===== config.mk =====
export PLATFORM = ihp-sg13g2
export DESIGN_NAME = vend_dispense_sequencer_flat
export DESIGN_NICKNAME = d
export VERILOG_FILES = /design/src/rtl/vend_if.sv /design/src/rtl/vend_dispense_sequencer.sv /design/src/flat_wrapper.sv
export SDC_FILE = /design/constraint.sdc
export NUM_CORES = 1
export LEC_CHECK = 0
export BUFFER_PORTS_ARGS = -buffer_cell sg13g2_buf_4
export CAP_MARGIN = 20
export CORE_MARGIN = 25
export CORE_UTILIZATION = 57
export CTS_BUF_LIST = sg13g2_buf_8
export CTS_CLUSTER_DIAMETER = 100
export DETAILED_ROUTE_END_ITERATION = 10
export PLACE_DENSITY = 0.92
export RECOVER_POWER = 25
export SKIP_CTS_REPAIR_TIMING = 1
export SLEW_MARGIN = 20
export SYNTH_ARGS = -nofsm -noshare
export SYNTH_HDL_FRONTEND = slang
export SYNTH_SLANG_ARGS = --single-unit

===== constraint.sdc =====
create_clock -name clk -period 3 [get_ports clk]
set_input_delay 0.15 -clock clk [delete_from_list [all_inputs] [get_ports clk]]
set_output_delay 0.15 -clock clk [all_outputs]
set_load 0.05 [all_outputs]

===== src/rtl/vend_if.sv =====
// rtl/vend_if.sv - controller/driver-side bundle of the dispense sequencer.
// master = main_controller and sensors side, slave = the sequencer itself.
interface vend_if #(
  parameter int SLOT_W   = 3,
  parameter int CREDIT_W = 8
);
  logic                   cfg_mode;
  logic                   disp_req;
  logic [SLOT_W-1:0]      slot_sel;
  logic [CREDIT_W-1:0]    credit;
  logic [CREDIT_W-1:0]    price;
  logic                   drop_sense;
  logic                   fault_clr;
  logic                   busy;
  logic [(1<<SLOT_W)-1:0] motor_en;
  logic                   coin_out;
  logic [CREDIT_W-1:0]    change_rem;
  logic                   done;
  logic                   vend_ok;
  logic                   fault;

  modport master (
    output cfg_mode, disp_req, slot_sel, credit, price, drop_sense, fault_clr,
    input  busy, motor_en, coin_out, change_rem, done, vend_ok, fault
  );

  modport slave (
    input  cfg_mode, disp_req, slot_sel, credit, price, drop_sense, fault_clr,
    output busy, motor_en, coin_out, change_rem, done, vend_ok, fault
  );
endinterface


===== src/rtl/vend_dispense_sequencer.sv =====
// rtl/vend_dispense_sequencer.sv - one-vend sequencer: motor drive, drop wait, coin change payout.
// motor_en/coin_out/busy/done decode straight from state so async reset silences them at once.
module vend_dispense_sequencer #(
  parameter int SLOT_W       = 3,
  parameter int CREDIT_W     = 8,
  parameter int MOTOR_CYC    = 16,
  parameter int DROP_TIMEOUT = 64,
  parameter int COIN_VAL     = 5,
  parameter int COIN_PULSE   = 4
) (
  input  logic clk,
  input  logic rst,
  vend_if.slave bus
);

  localparam int NSLOT   = 1 << SLOT_W;
  localparam int CNT_MAX = (MOTOR_CYC > DROP_TIMEOUT)
                           ? ((MOTOR_CYC > 2*COIN_PULSE) ? MOTOR_CYC : 2*COIN_PULSE)
                           : ((DROP_TIMEOUT > 2*COIN_PULSE) ? DROP_TIMEOUT : 2*COIN_PULSE);
  localparam int CNT_W   = $clog2(CNT_MAX + 1);

  localparam logic [CNT_W-1:0]    MOTOR_LAST = CNT_W'(MOTOR_CYC - 1);
  localparam logic [CNT_W-1:0]    DROP_LAST  = CNT_W'(DROP_TIMEOUT - 1);
  localparam logic [CNT_W-1:0]    COIN_LAST  = CNT_W'(2*COIN_PULSE - 1);
  localparam logic [CNT_W-1:0]    PULSE_HI   = CNT_W'(COIN_PULSE);
  localparam logic [CREDIT_W-1:0] COIN_V     = CREDIT_W'(COIN_VAL);

  typedef enum logic [2:0] {
    S_IDLE, S_CHECK, S_MOTOR, S_WAIT_DROP, S_CHANGE, S_DONE
  } state_t;

  state_t              state_q, state_d;
  logic [SLOT_W-1:0]   slot_q, slot_d;
  logic [CREDIT_W-1:0] credit_q, credit_d;
  logic [CREDIT_W-1:0] price_q, price_d;
  logic [CREDIT_W-1:0] chg_q, chg_d;
  logic [CREDIT_W-1:0] change_rem_q, change_rem_d;
  logic [CNT_W-1:0]    cnt_q, cnt_d;
  logic                drop_seen_q, drop_seen_d;
  logic                pend_q, pend_d;
  logic                fault_q, fault_d;
  logic [NSLOT-1:0]    motor_c;

  always_ff @(posedge clk or posedge rst) begin
    if (rst) begin
      state_q      <= S_IDLE;
      slot_q       <= '0;
      credit_q     <= '0;
      price_q      <= '0;
      chg_q        <= '0;
      change_rem_q <= '0;
      cnt_q        <= '0;
      drop_seen_q  <= 1'b0;
      pend_q       <= 1'b0;
      fault_q      <= 1'b0;
    end else begin
      state_q      <= state_d;
      slot_q       <= slot_d;
      credit_q     <= credit_d;
      price_q      <= price_d;
      chg_q        <= chg_d;
      change_rem_q <= change_rem_d;
      cnt_q        <= cnt_d;
      drop_seen_q  <= drop_seen_d;
      pend_q       <= pend_d;
      fault_q      <= fault_d;
    end
  end

  always_comb begin
    state_d      = state_q;
    slot_d       = slot_q;
    credit_d     = credit_q;
    price_d      = price_q;
    chg_d        = chg_q;
    change_rem_d = change_rem_q;
    cnt_d        = cnt_q;
    drop_seen_d  = drop_seen_q;
    pend_d       = pend_q;
    fault_d      = fault_q;
    case (state_q)
      S_IDLE: begin
        if (bus.fault_clr) fault_d = 1'b0;
        if (bus.disp_req && !bus.cfg_mode && !fault_q) begin
          slot_d       = bus.slot_sel;
          credit_d     = bus.credit;
          price_d      = bus.price;
          change_rem_d = '0;
          drop_seen_d  = 1'b0;
          cnt_d        = '0;
          state_d      = S_CHECK;
        end
      end
      S_CHECK: begin
        cnt_d = '0;
        if (credit_q < price_q) begin
          chg_d   = credit_q;
          pend_d  = 1'b0;
          state_d = S_CHANGE;
        end else begin
          chg_d   = credit_q - price_q;
          state_d = S_MOTOR;
        end
      end
      S_MOTOR: begin
        if (bus.drop_sense) drop_seen_d = 1'b1;
        if (cnt_q == MOTOR_LAST) begin
          cnt_d   = '0;
          state_d = S_WAIT_DROP;
        end else begin
          cnt_d = cnt_q + 1'b1;
        end
      end
      S_WAIT_DROP: begin
        // A drop on the final timeout cycle is checked first, so it wins.
        if (drop_seen_q || bus.drop_sense) begin
          pend_d  = 1'b1;
          cnt_d   = '0;
          state_d = S_CHANGE;
        end else if (cnt_q == DROP_LAST) begin
          fault_d = 1'b1;
          chg_d   = credit_q;
          pend_d  = 1'b0;
          cnt_d   = '0;
          state_d = S_CHANGE;
        end else begin
          cnt_d = cnt_q + 1'b1;
        end
      end
      S_CHANGE: begin
        if (chg_q < COIN_V) begin
          change_rem_d = chg_q;
          state_d      = S_DONE;
        end else if (cnt_q == COIN_LAST) begin
          cnt_d = '0;
          chg_d = chg_q - COIN_V;
        end else begin
          cnt_d = cnt_q + 1'b1;
        end
      end
      S_DONE: begin
        state_d = S_IDLE;
      end
      default: begin
        state_d = S_IDLE;
      end
    endcase
  end

  always_comb begin
    motor_c = '0;
    if (state_q == S_MOTOR) motor_c[slot_q] = 1'b1;
  end

  assign bus.busy       = (state_q != S_IDLE);
  assign bus.motor_en   = motor_c;
  assign bus.coin_out   = (state_q == S_CHANGE) && (chg_q >= COIN_V) && (cnt_q < PULSE_HI);
  assign bus.change_rem = change_rem_q;
  assign bus.done       = (state_q == S_DONE);
  assign bus.vend_ok    = (state_q == S_DONE) && pend_q;
  assign bus.fault      = fault_q;

endmodule

===== src/flat_wrapper.sv =====
// flat-port wrapper written by rule: the top's interface ports become plain ports
module vend_dispense_sequencer_flat 
#(
  parameter int SLOT_W       = 3,
  parameter int CREDIT_W     = 8,
  parameter int MOTOR_CYC    = 16,
  parameter int DROP_TIMEOUT = 64,
  parameter int COIN_VAL     = 5,
  parameter int COIN_PULSE   = 4
)
  (clk, rst, bus_cfg_mode, bus_disp_req, bus_slot_sel, bus_credit, bus_price, bus_drop_sense, bus_fault_clr, bus_busy, bus_motor_en, bus_coin_out, bus_change_rem, bus_done, bus_vend_ok, bus_fault);
  vend_if #(.SLOT_W(SLOT_W), .CREDIT_W(CREDIT_W)) bus_i ();
  input  logic clk;
  input  logic rst;
  input wire logic [$bits(bus_i.cfg_mode)-1:0] bus_cfg_mode;
  input wire logic [$bits(bus_i.disp_req)-1:0] bus_disp_req;
  input wire logic [$bits(bus_i.slot_sel)-1:0] bus_slot_sel;
  input wire logic [$bits(bus_i.credit)-1:0] bus_credit;
  input wire logic [$bits(bus_i.price)-1:0] bus_price;
  input wire logic [$bits(bus_i.drop_sense)-1:0] bus_drop_sense;
  input wire logic [$bits(bus_i.fault_clr)-1:0] bus_fault_clr;
  output wire logic [$bits(bus_i.busy)-1:0] bus_busy;
  output wire logic [$bits(bus_i.motor_en)-1:0] bus_motor_en;
  output wire logic [$bits(bus_i.coin_out)-1:0] bus_coin_out;
  output wire logic [$bits(bus_i.change_rem)-1:0] bus_change_rem;
  output wire logic [$bits(bus_i.done)-1:0] bus_done;
  output wire logic [$bits(bus_i.vend_ok)-1:0] bus_vend_ok;
  output wire logic [$bits(bus_i.fault)-1:0] bus_fault;
  assign bus_i.cfg_mode = bus_cfg_mode;
  assign bus_i.disp_req = bus_disp_req;
  assign bus_i.slot_sel = bus_slot_sel;
  assign bus_i.credit = bus_credit;
  assign bus_i.price = bus_price;
  assign bus_i.drop_sense = bus_drop_sense;
  assign bus_i.fault_clr = bus_fault_clr;
  assign bus_busy = bus_i.busy;
  assign bus_motor_en = bus_i.motor_en;
  assign bus_coin_out = bus_i.coin_out;
  assign bus_change_rem = bus_i.change_rem;
  assign bus_done = bus_i.done;
  assign bus_vend_ok = bus_i.vend_ok;
  assign bus_fault = bus_i.fault;
  vend_dispense_sequencer #(.SLOT_W(SLOT_W), .CREDIT_W(CREDIT_W), .MOTOR_CYC(MOTOR_CYC), .DROP_TIMEOUT(DROP_TIMEOUT), .COIN_VAL(COIN_VAL), .COIN_PULSE(COIN_PULSE)) u_core (.clk(clk), .rst(rst), .bus(bus_i));
endmodule

After elaboration in Yosys (flattened, before gate mapping)
Cells that the tools add are included.

word-level totals
  input port bits = 25
  output and inout port bits = 21
  logic and storage cells = 100
  flip-flop bits (word level) = 48

cells by class
  reductions and logical operators = 25
  order comparisons = 6
  $add $sub $neg = 3
  eq/ne operators = 19
  muxes and demuxes = 37

operators with widths
  operator                                                            count
  2-to-1 mux 8 bit                                                    8
  2-to-1 mux 7 bit                                                    6
  one-hot mux 7 bit (5 select lines)                                  1
  one-hot mux 8 bit (3 select lines)                                  1
  2-to-1 mux 3 bit                                                    6
  one-hot mux 8 bit (2 select lines)                                  1
  one-hot mux 3 bit (5 select lines)                                  1
  inequality test 2 x 1 -> 1 bit (second input constant)              6
  AND reduction 3 bit                                                 4
  2-to-1 mux 1 bit                                                    9
  greater-or-equal comparator 8 x 3 -> 1 bit (second input constant)  1
  < comparator 8 x 3 -> 1 bit (second input constant)                 1
  < comparator 8 bit                                                  1
  inequality test 2 bit (second input constant)                       4
  AND reduction 4 bit                                                 2
  nonzero test 2 bit                                                  4
  subtractor 8 x 3 -> 8 bit (second input constant)                   1
  subtractor 8 bit                                                    1
  adder 7 x 1 -> 7 bit (second input constant)                        1
  == test 7 x 3 -> 1 bit (second input constant)                      1
  == test 7 x 4 -> 1 bit (second input constant)                      1
  == test 7 x 6 -> 1 bit (second input constant)                      1
  < comparator 7 x 3 -> 1 bit (second input constant)                 1
  == test 3 x 2 -> 1 bit (second input constant)                      2
  other kinds (15)                                                    25

Depth between registers and ports, before layout
Gate-level depths: netlist of run 1.

  depth after elaboration = 5
  mapped depth = 11
  depth with buffers taken out = 8

Worst setup path before layout of run 1
Ideal clock, no wire load.

  path kind = register to register
  start point = register u_core.state_q[0]
  end point = register u_core.credit_q[6]
  buffers on the path = 2
  data arrival time = 1361 ps
  cell stages (with the launch flop) = 7
  slack = 1517 ps
  path through = dfrbpq_1 -> buf_8 -> nor2_1 -> nand2b_1 -> nor2_2 -> buf_2 -> mux2_1

on the way
  longest elaborated chain between the ends = 2

RTL lines
  element                               RTL line                       text
  start, declared                       vend_dispense_sequencer.sv:32  state_t state_q, state_d;
  start signal, assigned                vend_dispense_sequencer.sv:57  state_q <= state_d;
  logical NOT 3 bit                     vend_dispense_sequencer.sv:81  case (state_q)
  AND reduction 2 bit (no source line)  --
  end signal, assigned                  vend_dispense_sequencer.sv:59  credit_q <= credit_d;
  end, declared                         vend_dispense_sequencer.sv:34  logic [CREDIT_W-1:0] credit_q, credit_d;

Every way passes these cells.
A chain may end at the register's enable or synchronous reset.

Worst setup path in the final report of run 1
  start point = register u_core.state_q[2]
  end point = register u_core.credit_q[1]

Same word-level chain as after synthesis.

==> flow_metrics.env, run 1 <==
export IMPL_status="finished, final reports clean"
export IMPL_cellPowerDensity_mw_per_mm2=436
export IMPL_fin_crit_ns=1.82
export IMPL_wirelength_metal2_um=5040
export IMPL_clk_latency_ns=0.17
export IMPL_synth_simple_area_share_pct=23.8
export IMPL_cts_made_buffers=9
export IMPL_maxSlewViolCount=0
export IMPL_place_inst=381
export IMPL_start_util_pct=60.0
export IMPL_p_sw_share_pct=31.3
export IMPL_grt_pass1_vias=2411
export IMPL_worst_path_buf_inv=3
export IMPL_top_layer="Metal4"
export IMPL_power_frac_clock_pct=14.3
export IMPL_rows=24
export IMPL_diodes=0
export IMPL_postSynthAreaPerCell_um2=15.6
export IMPL_cp_arrival_ns=1.87
export IMPL_clockBufferDepth=2
export IMPL_max_stage_delay_ns=0.24
export IMPL_max_freq_mhz=549
export IMPL_crit_top_cell="buf_1"
export IMPL_ir_worst_vdd_uv=5430
export IMPL_viasPerCell=6.35
export IMPL_die_x_um=145
export IMPL_dr_pass1_iters=4
export IMPL_rr_worst_depth=7
export IMPL_worstHoldStart="bus_price[3]"
export IMPL_htreeDepth=3
export IMPL_cts_root_buf="buf_8"
export IMPL_fillers=402
export IMPL_drc=0
export IMPL_holdPathStages=3
export IMPL_path_max_fanout=8
export IMPL_power_frac_seq_pct=50.0
export IMPL_synth_area_leaders="dfrbpq_1 (46%), o21ai_1 (9.7%), mux2_1 (5.3%), nand2_1 (5.0%), nor2_1 (3.4%)"
export IMPL_wl_per_cell_um=24.0
export IMPL_timing_rr_end="u_core.credit_q[1]"
export IMPL_synth_warnings=1
export IMPL_hp_class="in -> reg"
export IMPL_clkTransAtPathRegs_ns=0.03
export IMPL_comb_power_share_pct=35.7
export IMPL_worst_slack_ns=1.18
export IMPL_worst_pin_slew_ns=0.366
export IMPL_overflow=0
export IMPL_synthMuxAreaShare_pct=5.32
export IMPL_synth_xor_area_share_pct=3.69
export IMPL_synth_comb_area_leader="simple AND/OR/NAND/NOR gates"
export IMPL_seq_area_frac_synth_pct=45.9
export IMPL_syn2layout_area_growth_pct=15.6
export IMPL_critPathTopFamily="simple AND/OR/NAND/NOR gates"
export IMPL_fin_tns_setup_ns=0
export IMPL_layout_cells_non_filler=390
export IMPL_drt_initial_drc_count=278
export IMPL_cts_sinks=48
export IMPL_track_usage_pct=6.25
export IMPL_antenna_found_initial=0
export IMPL_grt_max_degree=9
export IMPL_hold_viol=0
export IMPL_globalplace_congestion=0.481
export IMPL_io_buffer_count=45
export IMPL_leakage_uw=0.203
export IMPL_route_metal3_wl_um=3980
export IMPL_critPathRequiredTime_ns=3.05
export IMPL_wl_metal4_um=319
export IMPL_intPower_uw=1770
export IMPL_routed_wl_um=9340
export IMPL_p_sw_uw=809
export IMPL_taps=0
export IMPL_period_share_pct=60.7
export IMPL_relSlewSlack_pct=85.4
export IMPL_syn_nets=353
export IMPL_setup_violations_final=0
export IMPL_synth_cell_types=37
export IMPL_min_to="u_core.price_q[3]"
export IMPL_ant_nets=0
export IMPL_r2r_start="u_core.state_q[2]"
export IMPL_finClkSkew_ns=0.00362
export IMPL_r2r_slack_ns=1.18
export IMPL_cap_viol_max_count=0
export IMPL_hpwl_um=7650
export IMPL_grt_first_pass_wirelength_um=15100
export IMPL_cts_tree="done"
export IMPL_io_pins=46
export IMPL_syn_area_mm2=0.00512
export IMPL_cp_end_kind="register"
export IMPL_dieArea_mm2=0.0210
export IMPL_fin_nets=417
export IMPL_rsz0062_at_grt="false"
export IMPL_dp_worst_setup_slack_ns=1.19
export IMPL_post_synth_top_area_cell="dfrbpq_1"
export IMPL_path_class="reg -> reg"
export IMPL_synthCells=328
export IMPL_synth_compound_area_share_pct=16.8
export IMPL_core_area_mm2=0.00853
export IMPL_worst_path_max_delay_cell="nor2_2"
export IMPL_vias=2476
export IMPL_drv_fanout=0
export IMPL_drive_above_1_share_pct=15.1
export IMPL_crit_chain="nor2_1 -> nand2b_1 -> nor2_2 -> buf_1 -> buf_1 -> buf_1 -> mux2_1"
export IMPL_chipHeight_um=145
export IMPL_ys_ff_latch=48
export IMPL_netlist_area_leader_share_pct=45.9
export IMPL_start_kind="register"
[layer usage]
layer,GRT usage (%),vias up
Metal1,-,1300
Metal2,16.3,1098
Metal3,9.48,78
Metal4,0,0
Metal5,0,-
[how the worst max path moves through the flow]
stage / end / slack (ns) / startpoint / cells past startpoint
global placement: u_core.cnt_q[3] / 1.29 / u_core.chg_q[0] / 9
global route: u_core.credit_q[1] / 1.02 / u_core.state_q[2] / 7
detailed placement: u_core.credit_q[1] / 1.19 / u_core.state_q[2] / 7
CTS: u_core.credit_q[1] / 1.18 / u_core.state_q[2] / 7
floorplan: u_core.credit_q[6] / 1.52 / u_core.state_q[0] / 6
finish: u_core.credit_q[1] / 1.18 / u_core.state_q[2] / 7
[cells in the mapped netlist]
| cell type | n |
|---|---|
| o21ai_1 | 55 |
| dfrbpq_1 | 48 |
| nand2_1 | 35 |
| nor2_1 | 24 |
| inv_1 | 17 |
| a21oi_1 | 15 |
| mux2_1 | 15 |
| nand2b_1 | 15 |
| and2_1 | 12 |
| nor3_1 | 11 |
| xnor2_1 | 11 |
| a22oi_1 | 8 |
| nand3_1 | 7 |
| nor2b_1 | 7 |
| or2_1 | 6 |
| a21o_1 | 5 |
| buf_1 | 4 |
| a21oi_2 | 3 |
| buf_8 | 3 |
| nand3b_1 | 3 |
| nor4_1 | 3 |
| buf_4 | 2 |
| nand4_1 | 2 |
| nor2_2 | 2 |
| nor3_2 | 2 |
| xor2_1 | 2 |
| a21o_2 | 1 |
| a221oi_1 | 1 |
| and4_1 | 1 |
| and4_2 | 1 |
| buf_2 | 1 |
| nand2_2 | 1 |
| nor2b_2 | 1 |
| nor4_2 | 1 |
| or2_2 | 1 |
| or3_2 | 1 |
| or4_1 | 1 |
[tightest hold or removal path: cells and delay by family]
family	cells	cell delay, ns
buffers and inverters	1	0.06
AOI/OAI and AO/OA	1	0.03
and+or+nand+nor	1	0.03
[cells by family (layout without fill, tap and decap cells)]
group	Yosys count	count (layout)
AND/OR/NAND/NOR	137	137
AO/OA/AOI/OAI	88	88
flip-flops	48	48
buffers and inverters	27	89
multiplexers	15	15
XOR/XNOR	13	13
[flip-flops by register name, indices dropped and copies added (netlist names)]
| signal | flops |
|---|---|
| u_core.bus.change_rem | 8 |
| u_core.bus.fault | 1 |
| u_core.chg_q | 8 |
| u_core.cnt_q | 7 |
| u_core.credit_q | 8 |
| u_core.drop_seen_q | 1 |
| u_core.pend_q | 1 |
| u_core.price_q | 8 |
| u_core.slot_q | 3 |
| u_core.state_q | 3 |
[power by group through the flow]
stage / Combinational, uW / Sequential, uW / Clock (uW)
after floorplan: 743 / 1270 / 0
after global routing: 1020 / 1320 / 401
after CTS: 924 / 1290 / 377
final: 923 / 1290 / 368
after detailed placement: 921 / 1300 / 0
after global placement: 883 / 1290 / 0
[cell usage in the layout, fill, tap and decap left out, types with 8 or more instances in the layout]
master,instances
a21oi_1,15
a22oi_1,8
and2_1,12
buf_1,26
buf_4,36
buf_8,9
dfrbpq_1,48
inv_1,17
mux2_1,15
nand2_1,35
nand2b_1,15
nor2_1,24
nor3_1,11
o21ai_1,55
xnor2_1,11
[layout make-up]
class / count / area [um2] / share of cell area [%]
Inverter: 17 / 92.5 / 1.56
Sequential cell: 48 / 2350 / 39.7
Timing Repair Buffer: 63 / 726 / 12.3
Multi-Input combinational cell: 253 / 2540 / 42.9
Clock buffer: 9 / 212 / 3.59
[metrics by stage]
stage | power [uW] | area, um2 | hold slack [ns] | utilization [%]
6_report | 2580 | 5920 | 0.133 | 69.3
5_1_grt | 2740 | 5920 | 0.124 | 69.3
4_1_cts | 2590 | 5980 | 0.123 | 70.0
3_5_place_dp | 2220 | 5760 | 0.268 | 67.5
3_3_place_gp | 2170 | 5760 | 0.266 | 67.5
2_1_floorplan | 2020 | 5120 | 0.246 | -
Power figures use the tool's default switching activity.
==> run 2: changes to the inputs <==
- CORE_UTILIZATION: 57 -> 53
- PLACE_DENSITY: 0.92 -> 0.9
- clock period: 3 -> 1.61 ns (I/O delays scaled with it)
==> run 2 against run 1 <==
  * First-iteration DRC count is 32% lower
  * Non-clock buffer count increased by 16
  * Final area up 2.2%
  * Setup slack lost 1.1 ns
  * Register-to-register slack worse by 1.1 ns
  * Combinational power grew 96%
  * Via count is 1.0% higher
  * Largest power group unchanged
==> flow_metrics.env, run 2 (synthesized netlist as in run 1, its figures left out) <==
export IMPL_dp_worst_setup_slack_ns=0.0336
export IMPL_overflow=0
export IMPL_drv_fanout=0
export IMPL_worstSetupEndpoint="u_core.chg_q[7]"
export IMPL_max_freq_mhz=655
export IMPL_period_share_pct=94.8
export IMPL_timing_rr_end="u_core.chg_q[7]"
export IMPL_diodes=0
export IMPL_io_buffer_count=45
export IMPL_finClkSkew_ns=0.00324
export IMPL_cts_root_buf="buf_8"
export IMPL_clkTransAtPathRegs_ns=0.03
export IMPL_core_area_mm2=0.00921
export IMPL_rows=25
export IMPL_htreeDepth=3
export IMPL_critPathRequiredTime_ns=1.65
export IMPL_path_max_fanout=4
export IMPL_layout_common_cells="o21ai_1 (55), dfrbpq_1 (45), buf_1 (39)"
export IMPL_vias=2501
export IMPL_cts_made_buffers=9
export IMPL_finish_instance_area_mm2=0.00605
export IMPL_cts_sinks=48
export IMPL_cellPowerDensity_mw_per_mm2=813
export IMPL_io_pins=46
export IMPL_grt_first_pass_wirelength_um=15600
export IMPL_setup_violations_final=0
export IMPL_start_util_pct=55.6
export IMPL_maxSlewViolCount=0
export IMPL_whs_ns=0.0683
export IMPL_start_kind="register"
export IMPL_place_inst=392
export IMPL_r2r_start="u_core.price_q[1]"
export IMPL_cts_tree="done"
export IMPL_layout_cells_non_filler=406
export IMPL_r2r_slack_ns=0.08
export IMPL_hp_class="in -> reg"
export IMPL_post_dp_cell_area_mm2=0.00585
export IMPL_routed_wl_um=9580
export IMPL_dieArea_mm2=0.0220
export IMPL_ir_worst_vdd_uv=11900
export IMPL_wl_per_cell_um=23.6
export IMPL_worst_pin_slew_ns=0.353
export IMPL_antenna_found_initial=0
export IMPL_worst_slack_ns=0.0836
export IMPL_fin_tns_setup_ns=0
export IMPL_grt_max_degree=9
export IMPL_cap_viol_max_count=0
export IMPL_dr_pass1_iters=4
export IMPL_leakage_uw=0.239
export IMPL_path_class="reg -> reg"
export IMPL_rr_worst_depth=9
export IMPL_die_x_um=148
export IMPL_status="finished, final reports clean"
export IMPL_final_common_cell="o21ai_1"
export IMPL_startpoint="u_core.price_q[1]"
export IMPL_track_usage_pct=6.23
export IMPL_clockBufferDepth=2
export IMPL_viasPerCell=6.16
export IMPL_cp_arrival_ns=1.57
export IMPL_chipHeight_um=148
export IMPL_syn2layout_area_growth_pct=18.2
export IMPL_taps=0
export IMPL_hpwl_um=7630
export IMPL_fin_nets=433
export IMPL_cp_end_kind="register"
export IMPL_fin_crit_ns=1.53
export IMPL_drc=0
export IMPL_clk_latency_ns=0.17
export IMPL_globalplace_congestion=0.498
export IMPL_drive_above_1_share_pct=16.3
export IMPL_grt_pass1_vias=2461
export IMPL_hold_viol=0
export IMPL_ant_nets=0
export IMPL_relSlewSlack_pct=85.9
export IMPL_drt_initial_drc_count=190
export IMPL_worstHoldStart="bus_price[6]"
==> run 2: area by class of cell <==
type / instances / area, um2
repair buffers: 79 / 847
inverters: 17 / 92.5
flip-flops and latches: 48 / 2360
clock buffers: 9 / 212
multi-input cells: 253 / 2540
fillers: 452 / 3160
==> run 2: worst min-delay path by stage <==
| stage | slack [ns] | cells after the start | to |
|---|---|---|---|
| 5_1_grt | 0.06 | 3 | u_core.price_q[6] |
| 4_1_cts | 0.06 | 3 | u_core.price_q[3] |
| 3_5_place_dp | 0.24 | 3 | u_core.price_q[6] |
| 6_report | 0.07 | 3 | u_core.price_q[6] |
| 3_3_place_gp | 0.24 | 3 | u_core.credit_q[5] |
| 2_1_floorplan | 0.18 | 2 | u_core.credit_q[2] |
==> run 2: power by group <==
group	internal (uW)	switching, uW
logic	812	999
clock network	411	283
registers	2140	273
==> run 2: metal layers <==
layer	vias to the layer above	routed length (um)	track usage (%)
Metal1	1323	-	-
Metal2	1100	5140	16.4
Metal3	78	4010	9.33
Metal4	0	421	0.0421
Metal5	-	0	0
==> run 2: metrics by stage <==
stage               utilization [%]  total power, uW
CTS                            65.8             4880
global route                   65.7             5220
global placement               63.5             4080
detailed placement             63.5             4170
floorplan                         -             3760
finish                         65.7             4920
==> run 2: worst max-delay path: stages (launching register included) <==
cell and delay [ns]:
dfrbpq_1 0.20, nand2b_1 0.12, a221oi_1 0.14, buf_2 0.13, o21ai_1 0.14, a21o_1 0.17, and2_1 0.10, o21ai_1 0.13
mux2_1 0.19, a22oi_1 0.07
==> run 3: changes to the inputs <==
- PLACE_DENSITY: 0.9 -> not set
- PLACE_DENSITY_LB_ADDON: not set -> 0.1
==> run 3 against run 2 <==
  * Sequential power barely moved
  * Critical path depth did not move
  * Clock skew barely moved
  * Non-clock buffer count rose by 4
  * Combinational power barely moved
  * Final cell count rose by 0.99%
  * Core utilization rose by 1.0 points
==> flow_metrics.env, run 3 (synthesized netlist as in run 1, its figures left out) <==
export IMPL_status="finished, final reports clean"
export IMPL_path_max_fanout=8
export IMPL_fin_crit_ns=1.47
export IMPL_cellPowerDensity_mw_per_mm2=796
export IMPL_cp_arrival_ns=1.52
export IMPL_worst_pin_slew_ns=0.328
export IMPL_p_sw_uw=1520
export IMPL_rr_worst_depth=9
export IMPL_dieArea_mm2=0.0220
export IMPL_place_inst=400
export IMPL_antenna_found_initial=0
export IMPL_routed_wl_um=9310
export IMPL_drive_above_1_share_pct=17.3
export IMPL_io_pins=46
export IMPL_power_frac_seq_pct=49.1
export IMPL_chipHeight_um=148
export IMPL_hold_viol=0
export IMPL_whs_ns=0.0622
export IMPL_timing_rr_end="u_core.chg_q[4]"
export IMPL_drc=0
export IMPL_ant_nets=0
export IMPL_htreeDepth=3
export IMPL_start_kind="register"
export IMPL_path_class="reg -> reg"
export IMPL_finClkSkew_ns=0.00344
export IMPL_grt_first_pass_wirelength_um=15000
export IMPL_start_util_pct=55.6
export IMPL_layout_common_cells="o21ai_1 (55), dfrbpq_1 (46), buf_4 (44)"
export IMPL_drt_initial_drc_count=188
export IMPL_diodes=0
export IMPL_worstHoldStart="bus_credit[5]"
export IMPL_cap_viol_max_count=0
export IMPL_fin_nets=437
export IMPL_rows=25
export IMPL_dp_worst_setup_slack_ns=0.135
export IMPL_worst_slack_ns=0.141
export IMPL_overflow=0
export IMPL_viasPerCell=5.93
export IMPL_taps=0
export IMPL_cts_sinks=48
export IMPL_core_area_mm2=0.00921
export IMPL_globalplace_congestion=0.491
export IMPL_intPower_uw=3370
export IMPL_grt_max_degree=9
export IMPL_dr_pass1_iters=4
export IMPL_syn2layout_area_growth_pct=20.0
export IMPL_critPathRequiredTime_ns=1.66
export IMPL_hpwl_um=7570
export IMPL_clockBufferDepth=2
export IMPL_fin_tns_setup_ns=0
export IMPL_final_common_cell="o21ai_1"
export IMPL_leakage_uw=0.233
export IMPL_relSlewSlack_pct=86.9
export IMPL_rsz0062_at_grt="true"
export IMPL_maxSlewViolCount=0
export IMPL_period_share_pct=91.2
export IMPL_cp_end_kind="register"
export IMPL_r2r_start="u_core.cnt_q[2]"
export IMPL_ir_worst_vdd_uv=15400
export IMPL_max_freq_mhz=681
export IMPL_layout_cells_non_filler=410
export IMPL_min_to="u_core.credit_q[5]"
export IMPL_vias=2433
export IMPL_grt_pass1_vias=2498
export IMPL_comb_power_share_pct=36.7
export IMPL_cts_tree="done"
export IMPL_drv_fanout=0
export IMPL_clk_latency_ns=0.18
export IMPL_cts_made_buffers=9
export IMPL_track_usage_pct=6.08
export IMPL_cts_root_buf="buf_8"
export IMPL_clkTransAtPathRegs_ns=0.03
export IMPL_p_sw_share_pct=31.1
export IMPL_wl_per_cell_um=22.7
export IMPL_setup_violations_final=0
export IMPL_fin_util_pct=66.7
export IMPL_holdPathStages=3
export IMPL_die_x_um=148
export IMPL_power_frac_clock_pct=14.2
export IMPL_r2r_slack_ns=0.14
export IMPL_io_buffer_count=45
export IMPL_hp_class="in -> reg"
-- run 3: per-stage QoR --
stage	power [uW]	cell area, um2
final	4890	6140
after global routing	5190	6140
after CTS	4900	6130
after global placement	4140	5920
after floorplan	3760	5120
after detailed placement	4190	5920
-- run 3: worst max path at each step --
stage                                  start                  to  slack [ns]  cells after the start
after global routing      u_core.credit_q[2]       u_core.pend_q      -0.005                      8
after CTS                 u_core.credit_q[1]     u_core.chg_q[7]        0.12                      8
final                        u_core.cnt_q[2]     u_core.chg_q[4]        0.14                      9
after global placement    u_core.credit_q[1]       u_core.pend_q        0.17                      8
after detailed placement  u_core.credit_q[1]     u_core.chg_q[7]        0.14                      8
after floorplan            u_core.state_q[0]  u_core.credit_q[6]        0.13                      6
-- run 3: power by group through the flow --
stage	clock [uW]	combinational (uW)	sequential [uW]
6_report	696	1790	2400
2_1_floorplan	0	1380	2370
3_3_place_gp	0	1740	2400
5_1_grt	758	1980	2450
3_5_place_dp	0	1780	2410
4_1_cts	712	1790	2400
-- run 3: worst max-delay path: stages, from the launching register on --
cell      delay (ns)
dfrbpq_1        0.23
and4_2          0.24
nand4_1         0.15
o21ai_1         0.14
nand2_2         0.11
nor2_2          0.10
buf_1           0.18
nand2_1         0.08
o21ai_1         0.05
o21ai_1         0.06
-- run 3: layout make-up --
class,instances,area (um2)
Clock buffer,9,212
Multi-Input combinational cell,253,2540
Sequential cell,48,2360
Timing Repair Buffer,83,947
Inverter,17,92.5
Fill cell,463,3060
-- run 3: per-layer routing --
metal | global-route usage, % | wire (um) | up-vias
Metal3 | 9.66 | 4200 | 54
Metal4 | 0 | 238 | 2
Metal5 | 0 | 7 | -
Metal2 | 15.3 | 4860 | 1039
Metal1 | - | - | 1338
